**config.mk**
```make
export PLATFORM = asap7
export DESIGN_NAME = logic_op_bist
export DESIGN_NICKNAME = d
export VERILOG_FILES = /design/src/rtl/logic_op_pkg.sv /design/src/rtl/logic_op_expected.sv /design/src/rtl/logic_op_bist.sv
export SDC_FILE = /design/constraint.sdc
export NUM_CORES = 1
export LEC_CHECK = 0
export ABC_AREA = 1
export BUFFER_PORTS_ARGS = -buffer_cell BUFx4_ASAP7_75t_R
export CELL_PAD_IN_SITES_DETAIL_PLACEMENT = 0
export CELL_PAD_IN_SITES_GLOBAL_PLACEMENT = 1
export CORE_MARGIN = 1
export CORE_UTILIZATION = 42
export CORNER = TC
export DETAILED_ROUTE_END_ITERATION = 16
export GPL_TIMING_DRIVEN = 0
export PLACE_DENSITY_LB_ADDON = 0.2
export REMOVE_ABC_BUFFERS = 1
export SLEW_MARGIN = 20
export SYNTH_ARGS = -nofsm -noshare
export SYNTH_HDL_FRONTEND = slang
export SYNTH_SLANG_ARGS = --single-unit
```
**constraint.sdc**
```tcl
# times in ps, capacitances in fF
create_clock -name clk_in -period 450 [get_ports clk_in]
set_clock_uncertainty 10 [all_clocks]
set_input_delay 22.5 -clock clk_in [delete_from_list [all_inputs] [get_ports clk_in]]
set_output_delay 22.5 -clock clk_in [all_outputs]
set_load 2 [all_outputs]
```
**src/rtl/logic_op_pkg.sv**
```systemverilog
// Shared types and golden function for the logic-op unit
// and its self-test initiator.
package logic_op_pkg;

  typedef enum logic [2:0] {
    IDLE,
    DRIVE,
    WAIT,
    CHECK,
    DONE
  } state_t;

  localparam int NUM_VECTORS = 4;

  // Packed as {y3, y2, y1} = {~a, a|b, a&b}.
  function automatic logic [2:0] exp_y(
    input logic a,
    input logic b
  );
    return {~a, a | b, a & b};
  endfunction

endpackage

```
**src/rtl/logic_op_expected.sv**
```systemverilog
// Combinational golden model of the logic-op unit.
// Maps {a,b} to the expected AND / OR / NOT-a results.
module logic_op_expected
  import logic_op_pkg::*;
(
  input  logic a,
  input  logic b,
  output logic y1,
  output logic y2,
  output logic y3
);

  assign {y3, y2, y1} = exp_y(a, b);

endmodule

```
**src/rtl/logic_op_bist.sv**
```systemverilog
// Self-test initiator for the two-input logic-op unit.
// Walks all four vectors and records per-vector failures.
module logic_op_bist
  import logic_op_pkg::*;
#(
  parameter int SETTLE_CYCLES = 2,
  parameter int CNT_W         = 4
) (
  input  logic       clk_in,
  input  logic       rst_n_in,
  input  logic       start_in,
  output logic       a_out,
  output logic       b_out,
  input  logic       y1_in,
  input  logic       y2_in,
  input  logic       y3_in,
  output logic       busy_out,
  output logic       done_out,
  output logic       pass_out,
  output logic [2:0] err_count_out,
  output logic [3:0] fail_vec_out
);

  localparam logic [CNT_W-1:0] SETTLE_LD =
    CNT_W'(SETTLE_CYCLES - 1);
  localparam logic [1:0] LAST_IDX =
    2'(NUM_VECTORS - 1);
  localparam logic [2:0] ERR_MAX =
    3'(NUM_VECTORS);

  state_t           state;
  logic [1:0]       idx;
  logic [CNT_W-1:0] cnt;

  logic       exp_y1;
  logic       exp_y2;
  logic       exp_y3;
  logic       mismatch;
  logic [2:0] err_next;

  logic_op_expected u_exp (
    .a  (idx[1]),
    .b  (idx[0]),
    .y1 (exp_y1),
    .y2 (exp_y2),
    .y3 (exp_y3)
  );

  assign mismatch =
    {y1_in, y2_in, y3_in} != {exp_y1, exp_y2, exp_y3};

  // Saturating so the count can never wrap past NUM_VECTORS.
  assign err_next =
    (mismatch && err_count_out != ERR_MAX)
      ? err_count_out + 3'd1
      : err_count_out;

  always_ff @(posedge clk_in) begin
    if (!rst_n_in) begin
      state         <= IDLE;
      idx           <= '0;
      cnt           <= '0;
      a_out         <= 1'b0;
      b_out         <= 1'b0;
      busy_out      <= 1'b0;
      done_out      <= 1'b0;
      pass_out      <= 1'b0;
      err_count_out <= '0;
      fail_vec_out  <= '0;
    end else begin
      done_out <= 1'b0;
      unique case (state)
        IDLE: begin
          if (start_in) begin
            pass_out      <= 1'b0;
            err_count_out <= '0;
            fail_vec_out  <= '0;
            idx           <= '0;
            busy_out      <= 1'b1;
            state         <= DRIVE;
          end
        end
        DRIVE: begin
          {a_out, b_out} <= idx;
          cnt            <= SETTLE_LD;
          state          <= WAIT;
        end
        WAIT: begin
          if (cnt == '0) begin
            state <= CHECK;
          end else begin
            cnt <= cnt - 1'b1;
          end
        end
        CHECK: begin
          if (mismatch) begin
            fail_vec_out[idx] <= 1'b1;
            err_count_out     <= err_next;
          end
          if (idx == LAST_IDX) begin
            done_out <= 1'b1;
            pass_out <= (err_next == 3'd0);
            busy_out <= 1'b0;
            a_out    <= 1'b0;
            b_out    <= 1'b0;
            state    <= DONE;
          end else begin
            idx   <= idx + 2'd1;
            state <= DRIVE;
          end
        end
        DONE: begin
          state <= IDLE;
        end
        default: begin
          state <= IDLE;
        end
      endcase
    end
  end

endmodule

```
==> impl_metrics.tcl, run 1 <==
set metrics [dict create \
    tritoncts "done" \
    first_pass_iters 2 \
    routed_wirelength_um 265 \
    post-route-period-util_pct 70.0 \
    cts.htree.levels 1 \
    drt.antenna.violating_nets 0 \
    synthArstFlopShare_pct 0 \
    yosys.cell_types.count 27 \
    hold_path.class "primary input to flip-flop" \
    num_vias 1118 \
    end_kind "flip-flop" \
    gp_congestion 0.491 \
    standard_cell_row_count 23 \
    drt_drc_violations_left 0 \
    number_of_global_route_vias_before_repair 1063 \
    worst_ir_drop_vdd_v 0.00151 \
    port_buffers 17 \
    setup.worst_path.start_class "flip-flop" \
    cellLeakagePower_uw 0.0178 \
    groute.layer.m2.usage_pct 11.1 \
    synth.yosys.seq_area_share_pct 35.8 \
    cts_post_setup_buffers_inserted 0 \
    layout_commonest_cell "INVx1_ASAP7_75t_R" \
    grt_setup_unrepaired "no" \
    gr_usage_total_pct 5.16 \
    setup_violations 0 \
    io_pins 18 \
    timing.final.hold_violations 0 \
    cap_viol_max_count 0 \
    cts.clk_slew.worst_paths_ps 34 \
    global_route_m3_usage_pct 10.7 \
    die_w_um 8.38 \
    timing.critical_path.fanout_max 9 \
    syn-cell-area_um2 17.1 \
    fillers 222 \
    setup_tns_ps 0 \
    drv_slew 0 \
    insertion_delay_ps 47 \
    synth.yosys.warnings 1 \
    most-common-layout-cells "INVx1_ASAP7_75t_R, DFFHQNx1_ASAP7_75t_R, BUFx4_ASAP7_75t_R" \
    insertedDiodeCount 0 \
    detail_route.vias_per_cell 5.56 \
    dpl.hpwl_um 216 \
    max_clock_freq_mhz 3180 \
    global_route_wire_length_before_repair_um 455 \
    initial_core_util_pct 43.6 \
    synthFlopType "DFFHQNx1_ASAP7_75t_R" \
    required_ps 487 \
    clkSinkCount 21 \
    die_area_um2 70.2 \
    root_buffer "BUFx2_ASAP7_75t_R" \
    crit_type "flip-flop to flip-flop" \
    crit_arrival_ps 352 \
    synthesis.area_per_instance_um2 0.126 \
    worstReg2RegStart "idx[1]" \
    dpl-instance-area_um2 19.7 \
    power.density_cell_area_nw_per_um2 5580 \
    min-delay-start "rst_n_in" \
    wire_per_inst_um 1.32 \
    setup.worst_path.start "idx[1]" \
    worst-slew-pin-transition_ps 107 \
    drt_first_iter_violations 9 \
    cts_buffers 3 \
    clockBufferDepth 2 \
    m4_usage_pct 1.26 \
    grt_overflow_total 0 \
    largest_net_degree_at_the_start_of_global_routing 15 \
    fp.dieH_um 8.38 \
    final_area_um2 20.0 \
    global_route.peak_usage_layer "M2" \
    postSynthCellCount 136 \
    cts_resized 0 \
    finish.net_count 162 \
    fraction_of_layout_instances_using_a_drive_strength_above_1_pct 29.0 \
    synth-seq-cells 21 \
    placeableCoreArea_um2 39.2 \
    post_layout_nonfiller_instances 201 \
    period_needed_ps 315 \
    flow.area_growth_from_synthesis_pct 17.3 \
    place.detailed.instances 196 \
    worst_slew_slack_as_a_fraction_of_its_limit_pct 66.4 \
    run_status "finished clean" \
]
-- through the flow --
| stage | utilization, % | hold slack, ps | setup slack (ps) | total power (uW) |
|---|---|---|---|---|
| 2_1_floorplan | - | 15.1 | 152 | 83.8 |
| 3_3_place_gp | 50.2 | 43.5 | 136 | 88.8 |
| 6_report | 51.1 | 15.0 | 135 | 112 |
| 3_5_place_dp | 50.2 | 44.4 | 133 | 89.1 |
| 5_1_grt | 51.1 | 13.3 | 125 | 116 |
| 4_1_cts | 51.1 | 14.6 | 133 | 113 |
-- cells by family (layout without fill, tap and decap cells) --
kind of cell,count (synthesis),in the layout,synth area share [%]
AND/OR/NAND/NOR,49,49,28.6
AO/OA/AOI/OAI,32,32,20.6
buffers and inverters,28,47,9.39
flip-flops,21,21,35.8
XOR/XNOR,6,6,5.63
-- where the power goes --
part           switching (uW)  total, uW  internal (uW)
clock network            16.2       25.3           9.09
registers                2.54       60.9           58.4
logic                    14.3       25.5           11.2
total                    33.1        112           78.7
-- state kept, by name, indices dropped and copies added, names as in the netlist --
signal and cells:
a_out 1, pass_out 1, fail_vec_out 4, idx 2
err_count_out 3, b_out 1, busy_out 1, done_out 1
state 3, cnt 4
-- metal layers --
| layer | routed length (um) | vias up |
|---|---|---|
| M3 | 128 | 40 |
| M5 | 9 | 0 |
| M1 | - | 473 |
| M4 | 16 | 15 |
| M7 | 0 | - |
| M6 | 0 | 0 |
| M2 | 111 | 590 |
-- cell usage after synthesis (all sizes together), types with 5 or more instances --
| cell | number | area, um^2 |
|---|---|---|
| INV | 25 | 1.12 |
| DFFHQN | 21 | 6.12 |
| NOR2 | 14 | 1.28 |
| AOI21 | 11 | 1.28 |
| NAND2 | 11 | 1.02 |
| AO21 | 8 | 0.714 |
| AND3 | 6 | 0.525 |
| OA21 | 6 | 0.612 |
| OR3 | 6 | 0.539 |
| AND2 | 5 | 0.437 |
| NAND3 | 5 | 0.802 |
-- final timing paths --
check | endpoint | slack [ps] | cells after the start
worst max-delay path | err_count_out[0] | 135 | 7
worst min-delay path | cnt[2] | 15 | 3
worst max register to register | err_count_out[0] | 135 | 7
worst min register to register | fail_vec_out[1] | 43 | 1
-- what timing repair did --
item,4_1_cts,5_1_grt
hold buffers,1,0
endpoints found under the setup margin,0,0
endpoints found under the hold margin,6,0
-- final cells by class --
type / count / area (um^2) / share of cell area, %
multi-input combinational: 87 / 9.36 / 46.7
sequential: 21 / 6.12 / 30.5
timing repair buffer: 18 / 1.81 / 9.02
tap: 46 / 1.34 / 6.69
inverter: 25 / 1.12 / 5.60
clock buffer: 4 / 0.292 / 1.45
-- critical path, stage by stage (launching register included) --
cell and delay [ps]:
DFFHQNx1_ASAP7_75t_R 102, NOR2x2_ASAP7_75t_R 34, XOR2x2_ASAP7_75t_R 51, INVx3_ASAP7_75t_R 13, AO21x2_ASAP7_75t_R 34, NAND2x2_ASAP7_75t_R 27
NOR2x1_ASAP7_75t_R 15, OA21x2_ASAP7_75t_R 26
Note: power is estimated with default switching activity, not from simulation.
==> inputs of run 2 (changes only) <==
Clock period 450 ps to 308 ps, I/O delays scaled along.
==> run 2 against run 1 <==
  * Global-route usage stayed put
  * Via count is the same
  * Design area rose by 0.15%
  * Critical path depth unchanged
  * Non-clock buffer count stayed put
  * Clock power is 46% higher
  * Sequential share of layout area increased by 0.10 points
  * Critical path type unchanged
  * Largest cell class unchanged
  * Largest power group unchanged
==> impl_metrics.tcl, run 2 (same netlist as run 1, synthesis figures left out) <==
set metrics [dict create \
    share_clk_of_total_power_pct 22.7 \
    pwr-share-seq_pct 54.5 \
    drv_slew 0 \
    worstPathCellList "NOR2x2 -> XOR2x2 -> INVx3 -> AO21x2 -> NAND2x2 -> NOR2x1 -> OA21x2" \
    tritoncts "done" \
    grt_overflow_total 0 \
    required_ps 345 \
    number_of_global_route_vias_before_repair 1063 \
    most-common-layout-cells "INVx1_ASAP7_75t_R, DFFHQNx1_ASAP7_75t_R, BUFx4_ASAP7_75t_R" \
    initial_core_util_pct 43.6 \
    global_route_wire_length_before_repair_um 455 \
    fraction_of_layout_instances_using_a_drive_strength_above_1_pct 30.3 \
    comb_power_share_pct 22.8 \
    m3RoutedLength_um 128 \
    io_pins 18 \
    clockBufferDepth 2 \
    setup.worst_path.start_class "flip-flop" \
    worst-path-buf-inv 1 \
    port_buffers 17 \
    die_area_um2 70.2 \
    placeableCoreArea_um2 39.2 \
    cts_post_setup_buffers_inserted 0 \
    power.density_cell_area_nw_per_um2 8140 \
    cts.htree.levels 1 \
    crit_arrival_ps 331 \
    gr_usage_total_pct 5.16 \
    netSwitchingFraction_pct 29.6 \
    wire_per_inst_um 1.32 \
    cts.clk_slew.worst_paths_ps 34 \
    gp_congestion 0.491 \
    timing.final.hold_violations 0 \
    setup.reg_to_reg.worst_slack_ps 14 \
    hold-path-cell-count 3 \
    run_status "finished clean" \
    flow.area_growth_from_synthesis_pct 17.5 \
    fillers 224 \
    final_area_um2 20.1 \
    largest_registers "cnt: 4 flops, fail_vec_out: 4 flops" \
    insertion_delay_ps 47 \
    routed_wirelength_um 265 \
    power_report.internal_total_uw 115 \
    hold_path.class "primary input to flip-flop" \
    cpLargestDelayFamily "flip-flops" \
    worstRegToRegCells 7 \
    worst-slew-pin-transition_ps 68.6 \
    drt_drc_violations_left 0 \
    period_needed_ps 294 \
    cap_viol_max_count 0 \
    post-route-period-util_pct 95.4 \
    finish.net_count 162 \
    timing.critical_path.slowest_cell_delay_ps 90 \
    power.net_switching_uw 48.4 \
    first_pass_iters 2 \
    fp.dieH_um 8.38 \
    final-seq-area_um2 6.15 \
    largest_net_degree_at_the_start_of_global_routing 15 \
    max_clock_freq_mhz 3400 \
    drt.antenna.violating_nets 0 \
    worst_slew_slack_as_a_fraction_of_its_limit_pct 78.6 \
    die_w_um 8.38 \
    grt_setup_unrepaired "no" \
    worstReg2RegStart "idx[1]" \
    detail_route.wirelength.m2_um 111 \
    clkSinkCount 21 \
    timing.critical_path.fanout_max 9 \
    r2r-end "err_count_out[0]" \
    drt_first_iter_violations 9 \
    hold-path-endpoint "cnt[2]" \
    min-delay-start "rst_n_in" \
    dpl.hpwl_um 216 \
    end_kind "flip-flop" \
    crit_path_top_delay_cell "DFFHQNx2_ASAP7_75t_R" \
    cellLeakagePower_uw 0.0179 \
    setup_violations 0 \
    cts_buffers 3 \
    postLayoutCoreUtil_pct 51.2 \
    worst_ir_drop_vdd_v 0.00221 \
    root_buffer "BUFx2_ASAP7_75t_R" \
    crit_type "flip-flop to flip-flop" \
    num_vias 1118 \
    insertedDiodeCount 0 \
    detail_route.vias_per_cell 5.56 \
    standard_cell_row_count 23 \
    multi_input_gate_area_um2 9.36 \
    dr_wl_m4_um 16 \
    layout_commonest_cell "INVx1_ASAP7_75t_R" \
    dpl-instance-area_um2 19.7 \
]
-- run 2: cell count changes in the layout (fill, tap and decap cells not counted) --
cell,before,now
DFFHQNx1_ASAP7_75t_R,21,19
DFFHQNx2_ASAP7_75t_R,0,2
-- run 2: per-layer routing --
layer  GRT usage [%]  vias to the layer above  part of all wire (%)
M1                 -                      473                     -
M2              11.1                      590                    42
M3              10.7                       40                    48
M4              1.26                       15                   6.0
M5              2.02                        0                   3.4
M6                 0                        0                     0
M7                 0                        -                     0
-- run 2: worst max-delay path by stage --
stage / from / end / slack [ps] / cells after the start
detailed placement: idx[1] / fail_vec_out[2] / -9 / 7
floorplan: idx[1] / fail_vec_out[2] / 10 / 7
CTS: idx[0] / err_count_out[0] / 6 / 7
global route: idx[1] / fail_vec_out[1] / 5 / 7
finish: idx[1] / err_count_out[0] / 14 / 7
global placement: idx[1] / fail_vec_out[2] / -6 / 7
-- run 2: power by group through the flow --
| stage | sequential (uW) | combinational [uW] | clock, uW |
|---|---|---|---|
| 3_3_place_gp | 92.6 | 37.1 | 0 |
| 6_report | 89.1 | 37.3 | 37.0 |
| 5_1_grt | 89.2 | 39.5 | 40.2 |
| 4_1_cts | 89.1 | 37.7 | 37.6 |
| 3_5_place_dp | 92.7 | 37.4 | 0 |
| 2_1_floorplan | 92.3 | 30.1 | 0 |
-- run 2: cell type report --
| type | count | share of cell area (%) |
|---|---|---|
| well taps | 46 | 6.68 |
| clock buffers | 4 | 1.45 |
| inverters | 25 | 5.59 |
| multi-input cells | 87 | 46.6 |
| flip-flops and latches | 21 | 30.6 |
| repair buffers | 18 | 9.01 |
-- run 2: through the flow --
step	total power, uW	hold WS, ps	TNS (ps)	instances	setup WS (ps)
after floorplan	122	7.96	0	133	9.53
after global placement	130	43.5	-17.5	196	-5.56
after detailed placement	130	44.4	-34.9	196	-8.69
after CTS	164	7.54	0	201	6.20
after global routing	169	6.15	0	201	5.23
final	163	7.87	0	201	14.1
-- run 2: repair_timing --
| item | 4_1_cts | 5_1_grt |
|---|---|---|
| endpoints found under the setup margin | 6 | 6 |
| hold endpoints to repair | 11 | 0 |
| hold buffers | 1 | 0 |
| gates resized for setup | 1 | 1 |
-- run 2: worst register-to-register path: stages, from the launching register on --
cell                  delay [ps]
DFFHQNx2_ASAP7_75t_R          90
NOR2x2_ASAP7_75t_R            28
XOR2x2_ASAP7_75t_R            49
INVx3_ASAP7_75t_R             13
AO21x2_ASAP7_75t_R            34
NAND2x2_ASAP7_75t_R           28
NOR2x1_ASAP7_75t_R            16
OA21x2_ASAP7_75t_R            26
==> inputs of run 3 (changes only) <==
Settings changed: SYNTH_HIERARCHICAL set to 1, SYNTH_MINIMUM_KEEP_SIZE set to 0.
==> run 3 against run 2 <==
  * Largest cell class unchanged
  * Die area is 2.8% higher
  * Critical path type unchanged
  * Clock power is 3% higher
  * Via count is 5.5% higher
  * Combinational power is 18% higher
  * Count of clock-buffer cells in the layout stayed put
==> impl_metrics.tcl, run 3 <==
set metrics [dict create \
    synth-seq-cells 21 \
    insertion_delay_ps 47 \
    synth.yosys.seq_area_share_pct 34.6 \
    timing.final.hold_violations 0 \
    cellLeakagePower_uw 0.0200 \
    routed.top_layer "M5" \
    share_clk_of_total_power_pct 22.4 \
    final-seq-area_um2 6.12 \
    layout_commonest_cell "INVx1_ASAP7_75t_R" \
    placeableCoreArea_um2 39.9 \
    place.detailed.instances 203 \
    top_cell_type_s_share_of_synthesized_area_pct 34.6 \
    tritoncts "done" \
    flow.area_growth_from_synthesis_pct 20.7 \
    synth.yosys.warnings 33 \
    drv_slew 0 \
    run_status "finished clean" \
    m3RoutedLength_um 137 \
    routed_wirelength_um 272 \
    standard_cell_row_count 23 \
    insertedDiodeCount 0 \
    power.net_switching_uw 51.7 \
    wire_per_inst_um 1.28 \
    worst_ir_drop_vdd_v 0.00205 \
    cts.htree.levels 1 \
    grt_setup_unrepaired "no" \
    finish.net_count 174 \
    power.density_cell_area_nw_per_um2 7990 \
    setup.worst_path.start_class "flip-flop" \
    most-common-layout-cells "INVx1_ASAP7_75t_R, DFFHQNx1_ASAP7_75t_R, BUFx4_ASAP7_75t_R" \
    cap_viol_max_count 0 \
    leading_cell_types_by_count_after_synthesis "INVx1_ASAP7_75t_R, DFFHQNx1_ASAP7_75t_R, AOI21x1_ASAP7_75t_R" \
    initial_core_util_pct 44.4 \
    crit_type "flip-flop to flip-flop" \
    power_report.internal_total_uw 119 \
    grt_overflow_total 0 \
    hold_path.class "primary input to flip-flop" \
    setup_violations 0 \
    die_w_um 8.49 \
    clkSinkCount 21 \
    drt.antenna.violating_nets 0 \
    synthArstFlopShare_pct 0 \
    fraction_of_layout_instances_using_a_drive_strength_above_1_pct 37.7 \
    pwr-share-seq_pct 51.8 \
    clockBufferDepth 2 \
    end_kind "flip-flop" \
    worst_slew_slack_as_a_fraction_of_its_limit_pct 74.6 \
    period_needed_ps 294 \
    gr_usage_total_pct 5.29 \
    num_vias 1180 \
    setup_tns_ps 0 \
    dr_wl_m4_um 13 \
    postLayoutCoreUtil_pct 53.6 \
    post-route-period-util_pct 95.4 \
    multi_input_gate_area_um2 10.0 \
    comb_power_share_pct 25.8 \
    global_route_wire_length_before_repair_um 478 \
    post_synth_main_area_contributors "DFFHQNx1_ASAP7_75t_R, AOI21x1_ASAP7_75t_R, INVx1_ASAP7_75t_R" \
    synthesis.area_per_instance_um2 0.124 \
    max_clock_freq_mhz 3400 \
    die_area_um2 72.1 \
    post_layout_nonfiller_instances 213 \
    netSwitchingFraction_pct 30.3 \
    fp.dieH_um 8.49 \
    largest_registers "cnt: 4 flops, fail_vec_out: 4 flops" \
    io_pins 18 \
    gp_congestion 0.490 \
    synthFlopType "DFFHQNx1_ASAP7_75t_R" \
    fin_total_pwr_uw 171 \
    first_pass_iters 2 \
    detail_route.wirelength.m2_um 112 \
    synth_largest_area_cell "DFFHQNx1_ASAP7_75t_R" \
    largest_net_degree_at_the_start_of_global_routing 13 \
    timing.critical_path.fanout_max 6 \
    number_of_global_route_vias_before_repair 1138 \
    cts_buffers 3 \
    required_ps 336 \
    postSynthCellCount 143 \
    drt_drc_violations_left 0 \
    yosysMostFrequentCell "INVx1_ASAP7_75t_R" \
    root_buffer "BUFx2_ASAP7_75t_R" \
    dpl.hpwl_um 216 \
    yosys.cell_types.count 26 \
    port_buffers 17 \
    cts.clk_slew.worst_paths_ps 36 \
    detail_route.vias_per_cell 5.54 \
    crit_arrival_ps 321 \
    worst-slew-pin-transition_ps 81.2 \
    syn-cell-area_um2 17.7 \
    drt_first_iter_violations 11 \
    fillers 226 \
]
[run 3: repair_timing]
action	4_1_cts	5_1_grt
endpoints found under the setup margin	8	2
setup buffers	2	3
gates resized for setup	1	0
endpoints found under the hold margin	10	0
hold buffers	1	0
[run 3: layout make-up]
type | count | area share [%]
well taps | 46 | 6.28
inverters | 28 | 6.14
multi-input cells | 91 | 46.8
repair buffers | 23 | 10.8
clock buffers | 4 | 1.36
flip-flops and latches | 21 | 28.6
[run 3: power groups by stage]
stage | clock [uW] | sequential, uW | combinational [uW]
5_1_grt | 41.4 | 88.7 | 46.6
4_1_cts | 39.0 | 88.5 | 41.1
2_1_floorplan | 0 | 92.2 | 33.0
3_5_place_dp | 0 | 92.5 | 40.2
6_report | 38.2 | 88.5 | 44.1
3_3_place_gp | 0 | 92.4 | 39.8
[run 3: cell families after synthesis]
| family | synth area share [%] |
|---|---|
| xor gates and xnor gates | 6.34 |
| buffers and inverters | 8.97 |
| DFF | 34.6 |
| and+or+nand+nor | 30.5 |
| AOI/OAI and AO/OA | 19.6 |
[run 3: critical path, cell delays in order, from the launching register on]
cell                  delay (ps)
DFFHQNx1_ASAP7_75t_R          60
INVx1_ASAP7_75t_R             31
INVx1_ASAP7_75t_R             23
NAND2x2_ASAP7_75t_R           16
XOR2x2_ASAP7_75t_R            32
NOR3x1_ASAP7_75t_R            28
AOI21x1_ASAP7_75t_R           25
BUFx3_ASAP7_75t_R             28
NOR2x1_ASAP7_75t_R             9
OA21x2_ASAP7_75t_R            22
[run 3: per-layer routing]
layer	up-vias	GRT usage, %
M5	0	2.06
M6	0	0
M4	11	1.55
M2	633	11.2
M1	500	-
M3	36	10.9
M7	-	0
[run 3: final timing paths]
check / startpoint / endpoint / slack (ps) / cells past startpoint
setup / recovery: idx[0] / err_count_out[0] / 14 / 9
hold / removal: rst_n_in / cnt[2] / 6 / 3
setup reg to reg: idx[0] / err_count_out[0] / 14 / 9
hold reg to reg: fail_vec_out[1] / fail_vec_out[1] / 43 / 1
[run 3: per-stage QoR]
step | setup slack (ps) | hold slack (ps) | area, um^2
2_1_floorplan | 2.38 | 7.96 | 17.4
3_3_place_gp | -19.5 | 43.3 | 20.5
3_5_place_dp | -21.2 | 43.9 | 20.5
4_1_cts | 1.64 | 3.96 | 21.1
5_1_grt | 0.201 | 3.30 | 21.4
6_report | 14.1 | 5.80 | 21.4
